The PDK used here is ASAP7 with modified .lib files: the timing, capacitance and power values were changed, while the .lef, .gds and wire RC files are unchanged. All results below are for the modified .lib, and differ from what the original PDK gives.

==> config.mk <==
export PLATFORM = asap7
export DESIGN_NAME = paint_cmd_rx
export DESIGN_NICKNAME = d
export VERILOG_FILES = /design/src/rtl/paint_pkg.sv /design/src/rtl/paint_cmd_rx_spi_sync.sv /design/src/rtl/paint_cmd_rx.sv
export SDC_FILE = /design/constraint.sdc
export NUM_CORES = 1
export LEC_CHECK = 0
export BC_NLDM_LIB_FILES = /design/modified/asap7sc7p5t_AO_RVT_FF_nldm_211120.lib /design/modified/asap7sc7p5t_INVBUF_RVT_FF_nldm_220122.lib /design/modified/asap7sc7p5t_OA_RVT_FF_nldm_211120.lib /design/modified/asap7sc7p5t_SIMPLE_RVT_FF_nldm_211120.lib /design/modified/asap7sc7p5t_SEQ_RVT_FF_nldm_220123.lib
export BUFFER_PORTS_ARGS = -buffer_cell BUFx2_ASAP7_75t_R
export CORE_ASPECT_RATIO = 1.75
export CORE_MARGIN = 1
export CORE_UTILIZATION = 58
export CORNER = BC
export DETAILED_ROUTE_END_ITERATION = 8
export GPL_ROUTABILITY_DRIVEN = 0
export HOLD_SLACK_MARGIN = 2.0
export PLACE_DENSITY = 0.81
export SLEW_MARGIN = 20
export SYNTH_ARGS = -nofsm -noshare
export SYNTH_HDL_FRONTEND = slang
export SYNTH_SLANG_ARGS = --single-unit
==> constraint.sdc <==
# times in ps, capacitances in fF
create_clock -name clk -period 381 [get_ports clk]
set_input_delay 38.1 -clock clk [delete_from_list [all_inputs] [get_ports clk]]
set_output_delay 38.1 -clock clk [all_outputs]
set_load 0.5 [all_outputs]
==> src/rtl/paint_pkg.sv <==
// rtl/paint_pkg.sv - shared paint constants, sync pattern and command FSM states
package paint_pkg;
    localparam int H_ACTIVE_DEF = 640;
    localparam int V_ACTIVE_DEF = 480;

    localparam logic [1:0] SYNC_PAT = 2'b10;

    typedef enum logic [1:0] {
        HDR = 2'd0,
        XLO = 2'd1,
        YHI = 2'd2,
        YLO = 2'd3
    } rx_state_t;
endpackage

==> src/rtl/paint_cmd_rx_spi_sync.sv <==
// rtl/paint_cmd_rx_spi_sync.sv - 2-flop synchronizers for SPI pins plus sck and cs_n rise detection
module spi_sync (
    input  logic clk,
    input  logic reset,
    input  logic sck,
    input  logic sdi,
    input  logic cs_n,
    output logic sck_rise,
    output logic sdi_s,
    output logic cs_n_s,
    output logic cs_rise
);
    logic [1:0] sck_q;
    logic [1:0] sdi_q;
    logic [1:0] cs_q;
    logic       sck_d;
    logic       cs_d;

    // cs_n stages reset high so a held-low chip select never looks like a rising edge
    always_ff @(posedge clk) begin
        if (reset) begin
            sck_q <= 2'b00;
            sdi_q <= 2'b00;
            cs_q  <= 2'b11;
            sck_d <= 1'b0;
            cs_d  <= 1'b1;
        end else begin
            sck_q <= {sck_q[0], sck};
            sdi_q <= {sdi_q[0], sdi};
            cs_q  <= {cs_q[0], cs_n};
            sck_d <= sck_q[1];
            cs_d  <= cs_q[1];
        end
    end

    assign sck_rise = sck_q[1] & ~sck_d;
    assign sdi_s    = sdi_q[1];
    assign cs_n_s   = cs_q[1];
    assign cs_rise  = cs_q[1] & ~cs_d;
endmodule

==> src/rtl/paint_cmd_rx.sv <==
// rtl/paint_cmd_rx.sv - SPI paint command receiver: byte assembly, packet FSM and pixel-write commit
module paint_cmd_rx
    import paint_pkg::*;
#(
    parameter int H_ACTIVE = H_ACTIVE_DEF,
    parameter int V_ACTIVE = V_ACTIVE_DEF
) (
    input  logic       clk,
    input  logic       reset,
    input  logic       sck,
    input  logic       sdi,
    input  logic       cs_n,
    output logic       we,
    output logic [9:0] wx,
    output logic [9:0] wy,
    output logic       brush,
    output logic [2:0] newColor,
    output logic [7:0] err_cnt
);
    localparam logic [10:0] H_LIM = 11'(H_ACTIVE);
    localparam logic [10:0] V_LIM = 11'(V_ACTIVE);

    logic       sck_rise, sdi_s, cs_n_s, cs_rise;
    rx_state_t  state, state_nxt;
    logic [2:0] bit_cnt;
    logic [6:0] shreg;
    logic [7:0] byte_in;
    logic       bit_en, byte_done;
    logic       hdr_brush;
    logic [2:0] hdr_color;
    logic [1:0] x_hi, y_hi;
    logic [7:0] x_lo;
    logic       bad;
    logic [9:0] x_full, y_full;
    logic       commit, err_inc;

    spi_sync u_sync (
        .clk      (clk),
        .reset    (reset),
        .sck      (sck),
        .sdi      (sdi),
        .cs_n     (cs_n),
        .sck_rise (sck_rise),
        .sdi_s    (sdi_s),
        .cs_n_s   (cs_n_s),
        .cs_rise  (cs_rise)
    );

    assign bit_en    = sck_rise & ~cs_n_s;
    assign byte_in   = {shreg, sdi_s};
    assign byte_done = bit_en && (bit_cnt == 3'd7);
    assign x_full    = {x_hi, x_lo};
    assign y_full    = {y_hi, byte_in};

    always_comb begin
        state_nxt = state;
        commit    = 1'b0;
        err_inc   = 1'b0;
        if (cs_rise) begin
            state_nxt = HDR;
        end else if (byte_done) begin
            case (state)
                HDR: begin
                    if (byte_in[7:6] == SYNC_PAT) state_nxt = XLO;
                    else                          err_inc   = 1'b1;
                end
                XLO: state_nxt = YHI;
                YHI: state_nxt = YLO;
                YLO: begin
                    state_nxt = HDR;
                    if (!bad && ({1'b0, x_full} < H_LIM) && ({1'b0, y_full} < V_LIM))
                        commit = 1'b1;
                    else
                        err_inc = 1'b1;
                end
                default: state_nxt = HDR;
            endcase
        end
    end

    always_ff @(posedge clk) begin
        if (reset) state <= HDR;
        else       state <= state_nxt;
    end

    always_ff @(posedge clk) begin
        if (reset) begin
            we        <= 1'b0;
            wx        <= 10'd0;
            wy        <= 10'd0;
            brush     <= 1'b0;
            newColor  <= 3'd0;
            err_cnt   <= 8'd0;
            bit_cnt   <= 3'd0;
            shreg     <= 7'd0;
            hdr_brush <= 1'b0;
            hdr_color <= 3'd0;
            x_hi      <= 2'd0;
            x_lo      <= 8'd0;
            y_hi      <= 2'd0;
            bad       <= 1'b0;
        end else begin
            we <= commit;
            if (cs_rise) begin
                bit_cnt <= 3'd0;
            end else if (bit_en) begin
                bit_cnt <= bit_cnt + 3'd1;
                shreg   <= byte_in[6:0];
            end
            // Header fields are captured even for a rejected header; they are overwritten before use
            if (byte_done) begin
                case (state)
                    HDR: {hdr_brush, hdr_color, x_hi} <= byte_in[5:0];
                    XLO: x_lo <= byte_in;
                    YHI: begin
                        y_hi <= byte_in[1:0];
                        bad  <= |byte_in[7:2];
                    end
                    default: ;
                endcase
            end
            if (commit) begin
                wx       <= x_full;
                wy       <= y_full;
                brush    <= hdr_brush;
                newColor <= hdr_color;
            end
            if (err_inc && (err_cnt != 8'hFF)) err_cnt <= err_cnt + 8'd1;
        end
    end
endmodule
==> asap7_excerpts/config.mk <==
# From asap7/config.mk (excerpt)
# The design's config.mk overrides what is set with ?=.
export DONT_USE_CELLS          = *x1p*_ASAP7* *xp*_ASAP7*
export DONT_USE_CELLS          += SDF* ICG*
export IO_PLACER_H             ?= M4
export IO_PLACER_V             ?= M5
export PLACE_DENSITY ?= 0.60
export MIN_ROUTING_LAYER       ?= M2
export MIN_CLK_ROUTING_LAYER   ?= M4
export MAX_ROUTING_LAYER       ?= M7
==> asap7_excerpts/tech.lef <==
# From asap7/lef/asap7_tech_1x_201209.lef (excerpt)
LAYER M1
  TYPE ROUTING ;
  DIRECTION VERTICAL ;
  PITCH 0.036 ;
  WIDTH 0.018 ;
END M1
LAYER M2
  TYPE ROUTING ;
  DIRECTION HORIZONTAL ;
  WIDTH 0.018 ;
  PITCH 0.045 0.036 ;
END M2
LAYER M3
  TYPE ROUTING ;
  DIRECTION VERTICAL ;
  PITCH 0.036 ;
  WIDTH 0.018 ;
END M3
LAYER M4
  TYPE ROUTING ;
  DIRECTION HORIZONTAL ;
  PITCH 0.048 ;
  WIDTH 0.024 ;
END M4
LAYER M5
  TYPE ROUTING ;
  DIRECTION VERTICAL ;
  PITCH 0.048 ;
  WIDTH 0.024 ;
END M5
LAYER M6
  TYPE ROUTING ;
  DIRECTION HORIZONTAL ;
  PITCH 0.064 ;
  WIDTH 0.032 ;
END M6
LAYER M7
  TYPE ROUTING ;
  DIRECTION VERTICAL ;
  PITCH 0.064 ;
  WIDTH 0.032 ;
  TYPE ROUTING ;
  DIRECTION VERTICAL ;
END M7
# From asap7/lef/asap7sc7p5t_28_R_1x_220121a.lef (excerpt)
SITE asap7sc7p5t
  CLASS CORE ;
  SIZE 0.054 BY 0.270 ;
END asap7sc7p5t
==> asap7_excerpts/setRC.tcl <==
# From asap7/setRC.tcl (excerpt)
# Resistance in kohm and capacitance in fF, per um of wire. Final timing uses extracted values instead.
set_layer_rc -layer M2 -resistance 4.62311E-02 -capacitance 1.84542E-01
set_layer_rc -layer M3 -resistance 3.63251E-02 -capacitance 1.53955E-01
set_layer_rc -layer M4 -resistance 2.03083E-02 -capacitance 1.89434E-01
set_layer_rc -layer M5 -resistance 1.93005E-02 -capacitance 1.71593E-01
set_layer_rc -layer M6 -resistance 1.18619E-02 -capacitance 1.76146E-01
set_layer_rc -layer M7 -resistance 1.25311E-02 -capacitance 1.47030E-01
set_wire_rc -signal -resistance 3.23151E-02 -capacitance 1.73323E-01
set_wire_rc -clock -resistance 5.13971E-02 -capacitance 1.44549E-01
==> asap7_excerpts/modified/cells.lib <==
/* Modified .lib (not the original ASAP7 values) */
/* Excerpt of the modified library that the flow read. It holds, for a selection of cell families,
   the type with the most instances after synthesis (run 1). It also covers part of the worst setup
   path after synthesis (run 1). Some of that path's arcs have their delay table, with only the
   index points near the path's slews and loads. Where several tables fit an arc's edges, the
   slowest sets its delay; tables that set no delay on this path are left out. The other tables are
   samples, cut to their first index points. All files have the units and conditions of the first.
   Everything else is left out. */
/* /design/modified/asap7sc7p5t_AO_RVT_FF_nldm_211120.lib (modified) */
library (asap7sc7p5t_AO_RVT_FF_nldm_211120) {
  delay_model : table_lookup;
  capacitive_load_unit (1,ff);
  leakage_power_unit : "1pW";
  time_unit : "1ps";
  voltage_unit : "1V";
  nom_voltage : 0.77;
  lu_table_template (delay_template_7x7_x1) {
    variable_1 : input_net_transition;
    variable_2 : total_output_net_capacitance;
  }
  cell (AO21x1_ASAP7_75t_R) {
    area : 0.08748;
    leakage_power () {
      value : 68.8927;
    }
    pin (Y) {
      direction : output;
      function : "(A1 * A2) + (B)";
      timing () {
        related_pin : "A1";
        timing_sense : positive_unate;
        timing_type : combinational;
        cell_rise (delay_template_7x7_x1) {
          index_1 ("5, 10");
          index_2 ("0.72, 1.44");
          values ( \
            "11.5672, 13.7011", \
            "12.3908, 14.5282" \
          );
        }
      }
    }
    pin (A1) {
      direction : input;
      capacitance : 0.489806;
      rise_capacitance : 0.489806;
      fall_capacitance : 0.483162;
    }
    pin (A2) {
      direction : input;
      capacitance : 0.500997;
      rise_capacitance : 0.500997;
      fall_capacitance : 0.500861;
    }
    pin (B) {
      direction : input;
      capacitance : 0.501226;
      rise_capacitance : 0.495186;
      fall_capacitance : 0.501226;
    }
  }
}
/* /design/modified/asap7sc7p5t_INVBUF_RVT_FF_nldm_220122.lib (modified) */
library (asap7sc7p5t_INVBUF_RVT_FF_nldm_211120) {
  lu_table_template (delay_template_7x7_x1) {
    variable_1 : input_net_transition;
    variable_2 : total_output_net_capacitance;
  }
  cell (BUFx12f_ASAP7_75t_R) {
    area : 0.26244;
    pin (Y) {
      direction : output;
      function : "A";
      timing () {
        related_pin : "A";
        timing_sense : positive_unate;
        timing_type : combinational;
        cell_fall (delay_template_7x7_x1) {
          index_1 ("5, 10, 20");
          index_2 ("5.76, 11.52");
          values ( \
            "11.0268, 12.599", \
            "12.4693, 14.0427", \
            "15.1782, 16.7638" \
          );
        }
      }
    }
    pin (A) {
      direction : input;
      capacitance : 2.88794;
      rise_capacitance : 2.88794;
      fall_capacitance : 2.88257;
    }
  }
  cell (BUFx2_ASAP7_75t_R) {
    area : 0.0729;
    leakage_power () {
      value : 92.1973;
    }
    pin (Y) {
      direction : output;
      function : "A";
    }
    pin (A) {
      direction : input;
      capacitance : 0.640517;
      rise_capacitance : 0.640517;
      fall_capacitance : 0.640144;
    }
  }
  cell (INVx1_ASAP7_75t_R) {
    area : 0.04374;
    leakage_power () {
      value : 34.247;
    }
    pin (Y) {
      direction : output;
      function : "!A";
      timing () {
        related_pin : "A";
        timing_sense : negative_unate;
        timing_type : combinational;
        cell_rise (delay_template_7x7_x1) {
          index_1 ("5, 10, 20");
          index_2 ("0.72, 1.44");
          values ( \
            "6.22915, 8.5977", \
            "8.00181, 10.6146", \
            "10.5105, 13.9811" \
          );
        }
      }
    }
    pin (A) {
      direction : input;
      capacitance : 0.738413;
      rise_capacitance : 0.738372;
      fall_capacitance : 0.738413;
    }
  }
}
/* /design/modified/asap7sc7p5t_OA_RVT_FF_nldm_211120.lib (modified) */
library (asap7sc7p5t_OA_RVT_FF_nldm_211120) {
  lu_table_template (delay_template_7x7_x1) {
    variable_1 : input_net_transition;
    variable_2 : total_output_net_capacitance;
  }
  power_lut_template (power_template_7x7_x1) {
    variable_1 : input_transition_time;
    variable_2 : total_output_net_capacitance;
  }
  cell (OA211x2_ASAP7_75t_R) {
    area : 0.11664;
    leakage_power () {
      value : 125.252;
    }
    pin (Y) {
      direction : output;
      function : "(A1 * B * C) + (A2 * B * C)";
      timing () {
        related_pin : "B";
        timing_sense : positive_unate;
        timing_type : combinational;
        when : "(A1 * !A2 * C)";
        cell_rise (delay_template_7x7_x1) {
          index_1 ("10, 20");
          index_2 ("1.44, 2.88");
          values ( \
            "26.676, 30.3244", \
            "29.3875, 33.0366" \
          );
        }
      }
      internal_power () {
        related_pin : "C";
        when : "(!A1 * A2 * B)";
        rise_power (power_template_7x7_x1) {
          index_1 ("5, 10, 20");
          index_2 ("1.44, 2.88");
          values ( \
            "0.246708, 0.253158", \
            "0.244421, 0.250652", \
            "0.241581, 0.246845" \
          );
        }
      }
    }
    pin (A1) {
      direction : input;
      capacitance : 0.432933;
      rise_capacitance : 0.429311;
      fall_capacitance : 0.432933;
    }
    pin (A2) {
      direction : input;
      capacitance : 0.456335;
      rise_capacitance : 0.456054;
      fall_capacitance : 0.456335;
    }
    pin (B) {
      direction : input;
      capacitance : 0.349614;
      rise_capacitance : 0.349614;
      fall_capacitance : 0.344233;
    }
    pin (C) {
      direction : input;
      capacitance : 0.357809;
      rise_capacitance : 0.357809;
      fall_capacitance : 0.351314;
    }
  }
}
/* /design/modified/asap7sc7p5t_SIMPLE_RVT_FF_nldm_211120.lib (modified) */
library (asap7sc7p5t_SIMPLE_RVT_FF_nldm_250407) {
  lu_table_template (delay_template_7x7) {
    variable_1 : input_net_transition;
    variable_2 : total_output_net_capacitance;
  }
  power_lut_template (power_template_7x7) {
    variable_1 : input_transition_time;
    variable_2 : total_output_net_capacitance;
  }
  cell (AND2x2_ASAP7_75t_R) {
    area : 0.08748;
    cell_leakage_power : 158.104;
    leakage_power () {
      value : 158.104;
    }
    pin (Y) {
      direction : output;
      function : "(A * B)";
      timing () {
        related_pin : "A";
        timing_sense : positive_unate;
        timing_type : combinational;
        cell_rise (delay_template_7x7) {
          index_1 ("5, 10, 20");
          index_2 ("1.44, 2.88");
          values ( \
            "21.2567, 24.8965", \
            "22.6755, 26.3118", \
            "25.2077, 28.8633" \
          );
        }
      }
    }
    pin (A) {
      direction : input;
      capacitance : 0.51463;
      rise_capacitance : 0.51463;
      fall_capacitance : 0.504355;
    }
    pin (B) {
      direction : input;
      capacitance : 0.52508;
      rise_capacitance : 0.524286;
      fall_capacitance : 0.52508;
    }
  }
  cell (NAND2x1_ASAP7_75t_R) {
    area : 0.08748;
    cell_leakage_power : 128.52;
    leakage_power () {
      value : 128.52;
    }
    pin (Y) {
      direction : output;
      function : "(!A) + (!B)";
      timing () {
        related_pin : "B";
        timing_sense : negative_unate;
        timing_type : combinational;
        cell_rise (delay_template_7x7) {
          index_1 ("5, 10");
          index_2 ("0.72, 1.44");
          values ( \
            "7.84931, 10.4732", \
            "9.83288, 12.4947" \
          );
        }
      }
      internal_power () {
        related_pin : "B";
        rise_power (power_template_7x7) {
          index_1 ("5, 10");
          index_2 ("0.72, 1.44");
          values ( \
            "0.214963, 0.235024", \
            "0.196059, 0.213464" \
          );
        }
      }
    }
    pin (A) {
      direction : input;
      capacitance : 1.06819;
      rise_capacitance : 1.06819;
      fall_capacitance : 1.03486;
    }
    pin (B) {
      direction : input;
      capacitance : 1.06974;
      rise_capacitance : 1.06815;
      fall_capacitance : 1.06974;
    }
  }
  cell (NOR2x1_ASAP7_75t_R) {
    area : 0.08748;
    cell_leakage_power : 49.084;
    leakage_power () {
      value : 49.084;
    }
    pin (Y) {
      direction : output;
      function : "(!A * !B)";
      timing () {
        related_pin : "A";
        timing_sense : negative_unate;
        timing_type : combinational;
        cell_rise (delay_template_7x7) {
          index_1 ("5, 10");
          index_2 ("0.72, 1.44");
          values ( \
            "8.10003, 10.3552", \
            "9.55497, 11.8821" \
          );
        }
      }
    }
    pin (A) {
      direction : input;
      capacitance : 1.11123;
      rise_capacitance : 1.07381;
      fall_capacitance : 1.11123;
    }
    pin (B) {
      direction : input;
      capacitance : 1.12627;
      rise_capacitance : 1.12627;
      fall_capacitance : 1.12427;
    }
  }
  cell (OR3x1_ASAP7_75t_R) {
    area : 0.08748;
    cell_leakage_power : 112.122;
    leakage_power () {
      value : 112.122;
    }
    pin (Y) {
      direction : output;
      function : "(A) + (B) + (C)";
      timing () {
        related_pin : "C";
        timing_sense : positive_unate;
        timing_type : combinational;
        cell_fall (delay_template_7x7) {
          index_1 ("10, 20, 40, 80");
          index_2 ("0.72, 1.44, 2.88");
          values ( \
            "31.1551, 35.0299, 41.4598", \
            "33.7262, 37.5831, 44.016", \
            "37.5783, 41.5626, 48.1812", \
            "43.5919, 47.7391, 54.5527" \
          );
        }
      }
    }
    pin (A) {
      direction : input;
      capacitance : 0.477197;
      rise_capacitance : 0.477197;
      fall_capacitance : 0.476301;
    }
    pin (B) {
      direction : input;
      capacitance : 0.447627;
      rise_capacitance : 0.439066;
      fall_capacitance : 0.447627;
    }
    pin (C) {
      direction : input;
      capacitance : 0.471776;
      rise_capacitance : 0.462209;
      fall_capacitance : 0.471776;
    }
  }
  cell (XNOR2x2_ASAP7_75t_R) {
    area : 0.16038;
    cell_leakage_power : 162.083;
    leakage_power () {
      value : 162.083;
    }
    pin (Y) {
      direction : output;
      function : "(A * B) + (!A * !B)";
      timing () {
        related_pin : "A";
        timing_sense : non_unate;
        timing_type : combinational;
        cell_rise (delay_template_7x7) {
          index_1 ("5, 10");
          index_2 ("1.44, 2.88");
          values ( \
            "35.4574, 39.3346", \
            "37.4331, 41.3196" \
          );
        }
      }
    }
    pin (A) {
      direction : input;
      capacitance : 1.03895;
      rise_capacitance : 1.0328;
      fall_capacitance : 1.03895;
    }
    pin (B) {
      direction : input;
      capacitance : 0.973766;
      rise_capacitance : 0.973766;
      fall_capacitance : 0.881488;
    }
  }
}
/* /design/modified/asap7sc7p5t_SEQ_RVT_FF_nldm_220123.lib (modified) */
library (asap7sc7p5t_SEQ_RVT_FF_nldm_220123) {
  lu_table_template (delay_template_7x7) {
    variable_1 : input_net_transition;
    variable_2 : total_output_net_capacitance;
  }
  power_lut_template (passive_power_template_7x1) {
    variable_1 : input_transition_time;
  }
  cell (DFFHQNx1_ASAP7_75t_R) {
    area : 0.2916;
    leakage_power () {
      value : 125.079;
    }
    pin (QN) {
      direction : output;
      function : "IQN";
      timing () {
        related_pin : "CLK";
        timing_sense : non_unate;
        timing_type : rising_edge;
        cell_fall (delay_template_7x7) {
          index_1 ("5, 10");
          index_2 ("0.72, 1.44, 2.88, 5.76");
          values ( \
            "51.8758, 57.6203, 66.9205, 81.1851", \
            "54.3311, 60.0805, 69.383, 83.6459" \
          );
        }
      }
    }
    pin (CLK) {
      direction : input;
      capacitance : 0.422828;
      rise_capacitance : 0.419134;
      fall_capacitance : 0.422828;
      internal_power () {
        when : "(!D * !QN)";
        fall_power (passive_power_template_7x1) {
          index_1 ("5, 10");
          values ( \
            "0.839429, 0.832653" \
          );
        }
      }
    }
    pin (D) {
      direction : input;
      capacitance : 0.503293;
      rise_capacitance : 0.503293;
      fall_capacitance : 0.501597;
    }
    ff (IQN,IQNN) {
      clocked_on : "CLK";
      next_state : "!D";
    }
  }
}
# results with the modified .lib
* Use of the excerpt's cells after synthesis (run 1)
** Instances and area
- DFFHQNx1 :: count 70, area of all instances 20.412 um2
- BUFx2 :: count 52, area of all instances 3.791 um2
- INVx1 :: count 50, area of all instances 2.187 um2
- OA211x2 :: count 46, area of all instances 5.365 um2
- NAND2x1 :: count 44, area of all instances 3.849 um2
- AND2x2 :: count 11, area of all instances 0.962 um2
- AO21x1 :: count 10, area of all instances 0.875 um2
- OR3x1 :: count 10, area of all instances 0.875 um2
- NOR2x1 :: count 7, area of all instances 0.612 um2
- XNOR2x2 :: count 3, area of all instances 0.481 um2
- BUFx12f :: count 1, area of all instances 0.262 um2
- other types (15) :: count 48, area of all instances 5.336 um2
- total :: count 352, area of all instances 45.008 um2

* Slew, load and delay along the worst setup path after synthesis (run 1)
OpenSTA, ideal clock, no wires.
** Launch
- Path type :: register to register
- Clock arrival at the launching flip-flop :: 0.0 ps
** Arcs
- DFFHQNx1 :: pins CLK to QN, transitions rise to fall, input slew 0.0 ps, fanout 3, output load 2.22 fF, cell delay 60.2 ps, arrival at the output 60.2 ps
- OR3x1 :: pins B to Y, transitions fall to fall, input slew 34.4 ps, fanout 2, output load 1.85 fF, cell delay 43.6 ps, arrival at the output 103.8 ps
- OR3x2 :: pins C to Y, transitions fall to fall, input slew 22.1 ps, fanout 6, output load 3.34 fF, cell delay 46.8 ps, arrival at the output 150.7 ps
- OR3x1 :: pins C to Y, transitions fall to fall, input slew 23.1 ps, fanout 1, output load 1.48 fF, cell delay 38.4 ps, arrival at the output 189.0 ps
- BUFx6f :: pins A to Y, transitions fall to fall, input slew 19.7 ps, fanout 7, output load 9.30 fF, cell delay 17.7 ps, arrival at the output 206.7 ps
- BUFx12f :: pins A to Y, transitions fall to fall, input slew 10.4 ps, fanout 10, output load 5.79 fF, cell delay 12.6 ps, arrival at the output 219.3 ps
- NAND2x1 :: pins B to Y, transitions fall to rise, input slew 5.9 ps, fanout 1, output load 0.35 fF, cell delay 6.8 ps, arrival at the output 226.1 ps
- OA211x2 :: pins B to Y, transitions rise to rise, input slew 18.0 ps, fanout 1, output load 0.77 fF, cell delay 27.1 ps, arrival at the output 253.3 ps
- BUFx3 :: pins A to Y, transitions rise to rise, input slew 10.7 ps, fanout 1, output load 0.50 fF, cell delay 11.0 ps, arrival at the output 264.3 ps
** At the end point
- Data arrival time :: 264.3 ps
- Required time :: 357.2 ps
- Path slack :: 92.9 ps

# results with the modified .lib
==> results of run 1 <==
## power by group
group | switching, W | internal [W]
clock | 0.0000832 | 0.0000828
combinational | 0.00000561 | 0.00000325
sequential | 0.00000168 | 0.000321
## cells in the mapped netlist
cell	number	share of area
BUFx2	52	0.084
BUFx6f	2	0.0065
OR3x1	10	0.019
NAND2x1	44	0.086
DFFHQNx1	70	0.45
OA21x2	1	0.0023
INVx1	50	0.049
OR2x2	4	0.0078
OR3x2	3	0.0068
NAND2x2	1	0.0032
BUFx3	9	0.017
AND4x1	4	0.0091
BUFx12f	1	0.0058
AO211x2	1	0.0052
NOR2x1	7	0.014
XNOR2x2	3	0.011
AND2x2	11	0.021
OA211x2	46	0.12
AND3x1	10	0.019
AO31x2	1	0.0052
AOI21x1	4	0.010
AO21x1	10	0.019
NOR3x1	1	0.0036
OR4x1	3	0.0068
NAND3x1	2	0.0071
AOI211x1	2	0.0078
## routing by layer
metal	part of all wire	up-vias	global-route usage
M7	0	-	0
M6	0	0	0
M5	0.055	0	0.0434
M4	0.063	32	0.0238
M3	0.53	93	0.155
M2	0.35	1353	0.123
M1	-	1074	-
## flip-flops by register name, summed over array words and instances (netlist names)
register	count
wy	10
x_hi	2
newColor	3
state	2
u_sync.sck_d	1
hdr_brush	1
shreg	7
u_sync.sck_q	2
wx	10
we	1
bad	1
hdr_color	3
u_sync.cs_q	2
err_cnt	8
u_sync.cs_d	1
bit_cnt	3
u_sync.sdi_q	2
brush	1
y_hi	2
x_lo	8
## kinds of logic (layout without fill, tap and decap cells)
group / Yosys count / after routing / share of synthesized area
xor gates and xnor gates: 3 / 3 / 0.0107
DFF: 70 / 70 / 0.454
buffers and inverters: 114 / 106 / 0.163
and+or+nand+nor: 100 / 100 / 0.204
AOI/OAI and AO/OA: 65 / 65 / 0.169
## metrics by stage
| stage | setup slack [ps] | std cells |
|---|---|---|
| 2_1_floorplan | 92.9 | 352 |
| 3_3_place_gp | 78.0 | 412 |
| 3_5_place_dp | 73.8 | 412 |
| 5_1_grt | 71.7 | 428 |
| 6_report | 76.7 | 428 |
| 4_1_cts | 82.1 | 428 |
## worst register-to-register path, stage by stage, from the launching register on
cell	delay [ps]
DFFHQNx1	77
OR4x1	34
AND3x1	38
AND4x2	55
BUFx3	37
OA211x2	51
## layout make-up
cell class	count	share of cell area
clock buffers	16	0.0360
inverters	50	0.0465
multi-input cells	168	0.368
flip-flops and latches	70	0.434
well taps	84	0.0521
repair buffers	40	0.0630
## how the worst min path moves through the flow
stage          cells after the start                         end  slack (ps)                       from
2_1_floorplan                      1  u_sync.sck_q[0]$_SDFF_PP0_          40                        sck
3_3_place_gp                       1   u_sync.cs_q[1]$_SDFF_PP1_          48  u_sync.cs_q[0]$_SDFF_PP1_
3_5_place_dp                       1   u_sync.cs_q[1]$_SDFF_PP1_          48  u_sync.cs_q[0]$_SDFF_PP1_
4_1_cts                            2     err_cnt[7]$_SDFFE_PP0P_           4                      reset
5_1_grt                            2  u_sync.sdi_q[0]$_SDFF_PP0_           3                        sdi
6_report                           2     err_cnt[7]$_SDFFE_PP0P_           5                      reset
## placed cells by master, fill, tap and decap left out
master    count
AO31x2        1
XNOR2x2       3
NOR3x1        1
BUFx3         3
AOI21x1       4
NAND3x1       2
OR2x2         4
BUFx4         9
AND2x2       11
AO21x1       10
AND4x1        3
NAND2x1      44
OR4x1         3
NAND2x2       1
OA211x2      46
BUFx4f        5
AO211x2       1
BUFx5         1
OR3x2         3
INVx1        50
NOR2x1        7
AND3x1       10
OR3x1        10
DFFHQNx1     70
AND4x2        1
AOI211x1      2
BUFx2        38
OA21x2        1
==> out/qor.csv, run 1 <==
stage;metric;value;unit
critical_path;cp_num_cells;5;
sta;holdWs;5.20;ps
floorplan;initial_utilization;0.602;
power;irDropWorstVdd;0.00254;V
yosys;syn_inst;352;
sta;hold_viol_final;0;
clock_tree;clk_pin_slew;13;ps
critical_path;crit_slowest_cell;DFFHQNx1;
critical_path;critPathCaptureType;flip-flop;
finish;fillers;408;
sta;max_slew_margin;0.637;
placed_design;place_area;45.3;µm²
global_routing;grt_overflow;0;
finish;syn_to_final_growth;4.41;%
critical_path;slowest_delay;77;ps
clock_tree;ctsHoldBuffers;0;
routing;wl_m3;334;µm
floorplan;die_h;13.7;µm
floorplan;die_x;8.66;µm
sta;timing.final.crit_share;0.799;
sta;setup_viol;0;
worst_hold_path;hold_class;in -> reg;
yosys;synth_seq_area_share;0.454;
job;cap_violations;0;
clock_tree;cts_max_level;3;
finish;insertedDiodeCount;0;
routing;drt_iter0_drc;63;
critical_path;r2r-start;shreg[4]$_SDFFE_PP0P_;
critical_path;endpoint;wy[0]$_SDFFE_PP0P_;
global_routing;grt_pass1_wl;1.06;mm
power;power.leakage;34.9;nW
floorplan;design.die.area;118;µm²
finish;final-seq-area;20.4;µm²
power;power;0.000497;W
critical_path;rr_worst_depth;5;
clock_tree;cts_sinks;70;
clock_tree;cts_resized;0;
clock_tree;cts_buffers;9;
floorplan;rows;42;
finish;drive_above_1_share;0.372;
sta;tns;0;ps
finish;utilization;0.629;
global_routing;track_usage;0.0709;
finish;finalNetCount;344;
yosys;synth_cell_types;26;
routing;drc_errors;0;
routing;viasPerCell;5.96;
routing;wl_per_cell;1.48;µm
routing;drt_wl_total;632;µm
finish;multiInputGateArea;17.3;µm²
routing;wl_m4;40;µm
placed_design;dp_hpwl;468;µm
clock_tree;cts_tree;done;
critical_path;cp_data_required_time;408;ps
sta;rsz0062_at_grt;no;
yosys;ys_ff_latch;70;
finish;final_area;47.0;µm²
routing;firstDrtPassIters;3;
floorplan;core_area;74.7;µm²
critical_path;ff2ff_setup_slack;77;ps
clock_tree;cts_setup_buffers;0;
clock_tree;ctsRootBufferMaster;BUFx4;
critical_path;worstPathMaxFanout;38;
yosys;syn_area_per_cell;0.128;µm²
critical_path;crit_start;shreg[4]$_SDFFE_PP0P_;
critical_path;crit_family;simple AND/OR/NAND/NOR gates;
sta;drv_slew;0;
sta;max_freq;3290;MHz
clock_tree;clock_latency;41;ps
sta;worst_pin_slew;116;ps
yosys;ys_warn_count;1;
routing;vias;2552;
critical_path;cp.arrival;332;ps
global_routing;grt_start_max_net_pins;56;
placed_design;numPortBuffers;37;
routing;wl_m2;222;µm
critical_path;start_kind;flip-flop;
global_routing;grt_pass1_vias;2506;
yosys;syn-num-nets;357;
critical_path;r2r_end;wy[0]$_SDFFE_PP0P_;
critical_path;path_class;reg -> reg;
sta;fin_crit;304;ps
critical_path;path_buf_inv;1;
sta;skew;2.06;ps
critical_path;worstPathCellList;OR4x1 -> AND3x1 -> AND4x2 -> BUFx3 -> OA211x2;
yosys;syn_area;45.0;µm²
outcome;status;completed;
routing;antenna_left;0;
clock_tree;clock_path_buffers;2;
power;power_density;10600;mW/mm²
floorplan;io_pins;38;
(Power assumes the default switching activity.)
==> run 2, diff against run 1 <==
--- a/config.mk
+++ b/config.mk
@@ -9,12 +9,12 @@
 export BUFFER_PORTS_ARGS = -buffer_cell BUFx2_ASAP7_75t_R
 export CORE_ASPECT_RATIO = 1.75
 export CORE_MARGIN = 1
-export CORE_UTILIZATION = 58
+export CORE_UTILIZATION = 53
 export CORNER = BC
 export DETAILED_ROUTE_END_ITERATION = 8
 export GPL_ROUTABILITY_DRIVEN = 0
 export HOLD_SLACK_MARGIN = 2.0
-export PLACE_DENSITY = 0.81
+export PLACE_DENSITY = 0.78
 export SLEW_MARGIN = 20
 export SYNTH_ARGS = -nofsm -noshare
 export SYNTH_HDL_FRONTEND = slang
==> constraint.sdc (replaced) <==
# times in ps, capacitances in fF
create_clock -name clk -period 270 [get_ports clk]
set_input_delay 27 -clock clk [delete_from_list [all_inputs] [get_ports clk]]
set_output_delay 27 -clock clk [all_outputs]
set_load 0.5 [all_outputs]
# results with the modified .lib
==> run 2 against run 1 <==
Effect of this change: count of clock-buffer cells in the layout fell by 1; critical endpoint is now x_hi[0]$_SDFFE_PP0P_; core utilization fell by 2.4 points; first-iteration DRC count rose by 1.6%; register-to-register slack got worse by 68 ps; final cell count rose by 7.9%; combinational power rose by 87%; largest cell class unchanged; global-route usage rose by 0.085 points; critical path depth rose by 1; final area rose by 5.8%; hold slack got worse by 0.097 ps; sequential power rose by 41%; largest power group unchanged; sequential share of layout area fell by 2.4 points.
==> out/qor.csv, run 2 (synthesized netlist as in run 1, its figures left out) <==
stage;metric;value;unit;change
outcome;status;completed;;unchanged
critical_path;rr_worst_depth;6;;was 5
global_routing;grt_start_max_net_pins;49;;was 56
critical_path;worstPathMaxFanout;12;;was 38
routing;firstDrtPassIters;4;;was 3
clock_tree;cts_tree;done;;unchanged
critical_path;crit_start;bit_cnt[0]$_SDFFE_PP0P_;;was shreg[4]$_SDFFE_PP0P_
power;irDropWorstVdd;0.00294;V;was 0.00254 V
sta;setup_viol;0;;unchanged
critical_path;critPathCaptureType;flip-flop;;unchanged
floorplan;die_h;14.2;µm;was 13.7 µm
job;cap_violations;0;;unchanged
sta;skew;2.24;ps;was 2.06 ps
finish;insertedDiodeCount;0;;unchanged
critical_path;cp_data_required_time;299;ps;was 408 ps
floorplan;design.die.area;127;µm²;was 118 µm²
critical_path;r2r_end;x_hi[0]$_SDFFE_PP0P_;;was wy[0]$_SDFFE_PP0P_
critical_path;start_kind;flip-flop;;unchanged
clock_tree;clock_path_buffers;2;;unchanged
worst_hold_path;hold_class;in -> reg;;unchanged
clock_tree;cts_buffers;9;;unchanged
critical_path;crit_slowest_cell;DFFHQNx1;;unchanged
floorplan;io_pins;38;;unchanged
placed_design;numPortBuffers;37;;unchanged
finish;drive_above_1_share;0.422;;was 0.372
critical_path;endpoint;x_hi[0]$_SDFFE_PP0P_;;was wy[0]$_SDFFE_PP0P_
critical_path;cp.arrival;290;ps;was 332 ps
critical_path;cp_num_cells;6;;was 5
finish;final-seq-area;20.4;µm²;unchanged
critical_path;path_buf_inv;1;;unchanged
finish;layout_common_cells;70 x DFFHQNx1, 50 x INVx1, 46 x OA211x2;;unchanged
sta;max_freq;3830;MHz;was 3290 MHz
finish;final_common_cell;DFFHQNx1;;unchanged
routing;antenna_left;0;;unchanged
critical_path;crit_top_cell;OR3x2;;
finish;final_area;49.7;µm²;was 47.0 µm²
global_routing;grt_pass1_wl;1.12;mm;was 1.06 mm
clock_tree;ctsRootBufferMaster;BUFx4;;unchanged
placed_design;dp_hpwl;511;µm;was 468 µm
clock_tree;cts_resized;0;;unchanged
sta;fin_crit;261;ps;was 304 ps
critical_path;ff2ff_setup_slack;9;ps;was 77 ps
finish;finalNetCount;375;;was 344
routing;vias;2658;;was 2,552
sta;holdWs;5.10;ps;was 5.20 ps
sta;hold_viol_final;0;;unchanged
clock_tree;clock_latency;41;ps;about the same
routing;drt_iter0_drc;64;;was 63
finish;fillers;438;;was 408
critical_path;crit_family;simple AND/OR/NAND/NOR gates;;unchanged
routing;wl_per_cell;1.48;µm;about the same
power;power.leakage;38.9;nW;was 34.9 nW
critical_path;slowest_delay;62;ps;was 77 ps
floorplan;rows;44;;was 42
global_routing;track_usage;0.0717;;was 0.0709
global_routing;grt_pass1_vias;2615;;was 2,506
critical_path;r2r-start;bit_cnt[0]$_SDFFE_PP0P_;;was shreg[4]$_SDFFE_PP0P_
worst_hold_path;worstHoldStart;sck;;was reset
finish;utilization;0.605;;was 0.629
sta;drv_slew;0;;unchanged
global_routing;grt_overflow;0;;unchanged
critical_path;path_class;reg -> reg;;unchanged
critical_path;worstPathCellList;OR3x1 -> OR3x2 -> OR3x2 -> BUFx3 -> NAND2x1 -> OA211x2;;was OR4x1 -> AND3x1 -> AND4x2 -> BUFx3 -> OA211x2
floorplan;initial_utilization;0.548;;was 0.602
clock_tree;clk_pin_slew;13;ps;about the same
clock_tree;cts_sinks;70;;unchanged
sta;timing.final.crit_share;0.968;;was 0.799
sta;rsz0062_at_grt;no;;unchanged
routing;drt_wl_total;682;µm;was 632 µm
placed_design;dp.cells;442;;was 412
power;power_density;13800;mW/mm²;was 10,600 mW/mm²
finish;reg_top3;wx (10), wy (10);;unchanged
finish;syn_to_final_growth;10.5;%;was 4.41%
finish;multiInputGateArea;17.3;µm²;unchanged
finish;fin_cells;462;;was 428
clock_tree;cts_max_level;3;;unchanged
routing;drc_errors;0;;unchanged
sta;worst_pin_slew;77.6;ps;was 116 ps
floorplan;die_x;8.97;µm;was 8.66 µm
sta;max_slew_margin;0.757;;was 0.637
floorplan;core_area;82.1;µm²;was 74.7 µm²
placed_design;place_area;47.9;µm²;was 45.3 µm²
routing;viasPerCell;5.75;;was 5.96
run 2: worst register-to-register path: cells and delay by family, from the launching register on:
family / cells / stage delay (ps)
buffers and inverters: 1 / 21
AND/OR/NAND/NOR: 4 / 141
flip-flops: 1 / 62
AO/OA/AOI/OAI: 1 / 26
run 2: power breakdown:
part / internal, W / switching (W) / leakage [nW] / total [W]
logic: 0.00000687 / 0.00000971 / 28.3 / 0.0000166
registers: 0.000453 / 0.00000165 / 9.49 / 0.000454
clock network: 0.000104 / 0.000112 / 1.16 / 0.000216
total: 0.000563 / 0.000123 / 38.9 / 0.000687
run 2: per-stage QoR:
stage	power, W	setup WS (ps)	TNS [ps]
floorplan	0.000481	-18.1	-206
global placement	0.000484	7.87	0
detailed placement	0.000484	2.03	0
CTS	0.000690	9.73	0
global route	0.000701	1.64	0
finish	0.000687	8.70	0
run 2: area by class of cell:
type | instances | area share
sequential | 70 | 0.411
multi-input combinational | 168 | 0.348
timing repair buffer | 71 | 0.116
tap | 88 | 0.0516
inverter | 50 | 0.0440
clock buffer | 15 | 0.0299
run 2: metal layers:
layer,GRT usage,vias to the layer above,part of all wire,routed length (µm)
M1,-,1135,-,-
M2,0.124,1403,0.34,235
M3,0.159,94,0.56,379
M4,0.0301,26,0.063,43
M5,0.0342,0,0.034,23
M6,0,0,0,0
M7,0,-,0,0
run 2: how the worst min path moves through the flow:
stage,end,slack (ps),depth (start not counted)
finish,u_sync.sck_q[0]$_SDFF_PP0_,5,3
global route,u_sync.sck_q[0]$_SDFF_PP0_,3,3
CTS,u_sync.sck_q[0]$_SDFF_PP0_,4,3
detailed placement,err_cnt[7]$_SDFFE_PP0P_,38,2
global placement,err_cnt[7]$_SDFFE_PP0P_,39,2
floorplan,u_sync.sck_q[0]$_SDFF_PP0_,29,1
run 2: timing repair:
action | CTS | global route
setup buffers | 0 | 0
endpoints found under the hold margin | 8 | 0
hold buffers | 5 | 0
==> run 3, diff against run 2 <==
--- a/config.mk
+++ b/config.mk
@@ -9,12 +9,12 @@
 export BUFFER_PORTS_ARGS = -buffer_cell BUFx2_ASAP7_75t_R
 export CORE_ASPECT_RATIO = 1.75
 export CORE_MARGIN = 1
-export CORE_UTILIZATION = 53
+export CORE_UTILIZATION = 45
 export CORNER = BC
 export DETAILED_ROUTE_END_ITERATION = 8
 export GPL_ROUTABILITY_DRIVEN = 0
 export HOLD_SLACK_MARGIN = 2.0
-export PLACE_DENSITY = 0.78
+export PLACE_DENSITY = 0.68
 export SLEW_MARGIN = 20
 export SYNTH_ARGS = -nofsm -noshare
 export SYNTH_HDL_FRONTEND = slang
# results with the modified .lib
==> run 3 against run 2 <==
Effect of this change: combinational power barely moved; first-iteration DRC count is 1.6% lower; final area shrank 0.21%; core utilization is 9.5 points lower; final cell count increased by 0.43%; sequential cell count unchanged; register-to-register slack hardly changed; hold slack got worse by 1.2 ps; routed wire length grew 3.2%; global-route usage down 0.77 points; critical path type unchanged.
==> out/qor.csv, run 3 (synthesized netlist as in run 1, its figures left out) <==
stage;metric;value;unit;change
placed_design;pre_cts_ws;1.95;ps;was 2.03 ps
global_routing;track_usage;0.0640;;was 0.0717
floorplan;die_x;9.56;µm;was 8.97 µm
global_routing;grt_start_max_net_pins;46;;was 49
sta;tns;0;ps;unchanged
clock_tree;cts_sinks;70;;unchanged
finish;reg_top3;wx (10), wy (10);;unchanged
critical_path;cp.arrival;291;ps;was 290 ps
finish;insertedDiodeCount;0;;unchanged
critical_path;critPathCaptureType;flip-flop;;unchanged
global_routing;grt_pass1_vias;2545;;was 2,615
sta;postLayoutSetupSlackWorst;7.68;ps;was 8.70 ps
finish;utilization;0.510;;was 0.605
clock_tree;cts_buffers;9;;unchanged
finish;fillers;532;;was 438
critical_path;start_kind;flip-flop;;unchanged
sta;max_freq;3810;MHz;was 3830 MHz
clock_tree;cts_tree;done;;unchanged
finish;finalNetCount;368;;was 375
floorplan;rows;48;;was 44
clock_tree;clk_pin_slew;14;ps;was 13 ps
finish;multiInputGateArea;17.3;µm²;unchanged
job;cap_violations;0;;unchanged
clock_tree;cts_max_level;3;;unchanged
routing;drt_iter0_drc;63;;was 64
power;power_density;14400;mW/mm²;was 13,800 mW/mm²
sta;hold_viol_final;0;;unchanged
finish;final-seq-area;20.4;µm²;unchanged
clock_tree;ctsRootBufferMaster;BUFx4;;unchanged
global_routing;grt_pass1_wl;1.15;mm;was 1.12 mm
global_routing;grt_overflow;0;;unchanged
finish;layout_common_cells;70 x DFFHQNx1, 50 x INVx1, 46 x OA211x2;;unchanged
sta;rsz0062_at_grt;no;;unchanged
clock_tree;clock_latency;41;ps;about the same
routing;wl_per_cell;1.52;µm;was 1.48 µm
outcome;status;completed;;unchanged
routing;vias;2666;;was 2,658
routing;viasPerCell;5.75;;about the same
placed_design;dp_hpwl;513;µm;was 511 µm
critical_path;path_class;reg -> reg;;unchanged
worst_hold_path;hold_class;in -> reg;;unchanged
clock_tree;clock_path_buffers;2;;unchanged
finish;fin_cells;464;;was 462
routing;antenna_left;0;;unchanged
floorplan;initial_utilization;0.463;;was 0.548
placed_design;dp.cells;442;;unchanged
floorplan;die_h;15.2;µm;was 14.2 µm
sta;fin_crit;262;ps;was 261 ps
floorplan;core_area;97.3;µm²;was 82.1 µm²
sta;drv_slew;0;;unchanged
routing;firstDrtPassIters;3;;was 4
finish;drive_above_1_share;0.413;;was 0.422
sta;setup_viol;0;;unchanged
floorplan;design.die.area;146;µm²;was 127 µm²
clock_tree;cts_setup_buffers;0;;unchanged
floorplan;io_pins;38;;unchanged
critical_path;worstPathMaxFanout;16;;was 12
critical_path;cp_data_required_time;299;ps;about the same
power;power.leakage;38.3;nW;was 38.9 nW
sta;worst_pin_slew;58.9;ps;was 77.6 ps
sta;skew;2.44;ps;was 2.24 ps
placed_design;numPortBuffers;37;;unchanged
power;irDropWorstVdd;0.00327;V;was 0.00294 V
routing;drt_wl_total;704;µm;was 682 µm
finish;syn_to_final_growth;10.2;%;was 10.5%
sta;timing.final.crit_share;0.972;;was 0.968
finish;final_common_cell;DFFHQNx1;;unchanged
routing;drc_errors;0;;unchanged
sta;holdWs;3.87;ps;was 5.10 ps
sta;max_slew_margin;0.816;;was 0.757
[run 3: what timing repair did]
action,in CTS,in global routing
endpoints found under the setup margin,0,0
hold endpoints to repair,8,1
gates resized for setup,0,0
hold buffers,5,1
[run 3: power breakdown]
group / leakage, nW / internal, W / total (W) / switching [W]
Clock: 1.41 / 0.000123 / 0.000242 / 0.000119
Combinational: 27.4 / 0.00000702 / 0.0000168 / 0.00000976
Sequential: 9.49 / 0.000452 / 0.000454 / 0.00000177
Total: 38.3 / 0.000582 / 0.000713 / 0.000131
[run 3: through the flow]
step	total power, W	area [µm²]
3_3_place_gp	0.000484	47.5
6_report	0.000713	49.6
2_1_floorplan	0.000481	45.5
5_1_grt	0.000729	49.6
4_1_cts	0.000717	49.5
3_5_place_dp	0.000484	47.5
[run 3: path summary, 6_finish.rpt]
| path | depth (start not counted) | slack, ps | endpoint | startpoint |
|---|---|---|---|---|
| hold / removal | 3 | 4 | bad$_SDFFE_PP0P_ | reset |
| setup / recovery | 6 | 8 | x_lo[5]$_SDFFE_PP0P_ | bit_cnt[0]$_SDFFE_PP0P_ |
| hold reg to reg | 1 | 49 | u_sync.cs_q[1]$_SDFF_PP1_ | u_sync.cs_q[0]$_SDFF_PP1_ |
| setup reg to reg | 6 | 8 | x_lo[5]$_SDFFE_PP0P_ | bit_cnt[0]$_SDFFE_PP0P_ |
[run 3: worst max-delay path, cell delays in order, from the launching register on]
cell	delay [ps]
DFFHQNx1	61
OR3x1	43
OR3x2	48
OR3x1	40
BUFx6f	19
NAND2x1	10
OA211x2	26
[run 3: metal layers]
metal,part of all wire,GRT usage,vias to the layer above,wire length [µm]
M1,-,-,1122,-
M5,0.043,0.0355,0,30
M4,0.063,0.0230,33,44
M7,0,0,-,0
M3,0.54,0.139,94,380
M2,0.35,0.113,1417,249
M6,0,0,0,0
[run 3: cell type report]
class,instances,area share
multi-input cells,168,0.349
clock buffers,15,0.0332
repair buffers,64,0.105
clock inverters,1,0.00147
inverters,50,0.0441
well taps,96,0.0564
flip-flops and latches,70,0.411
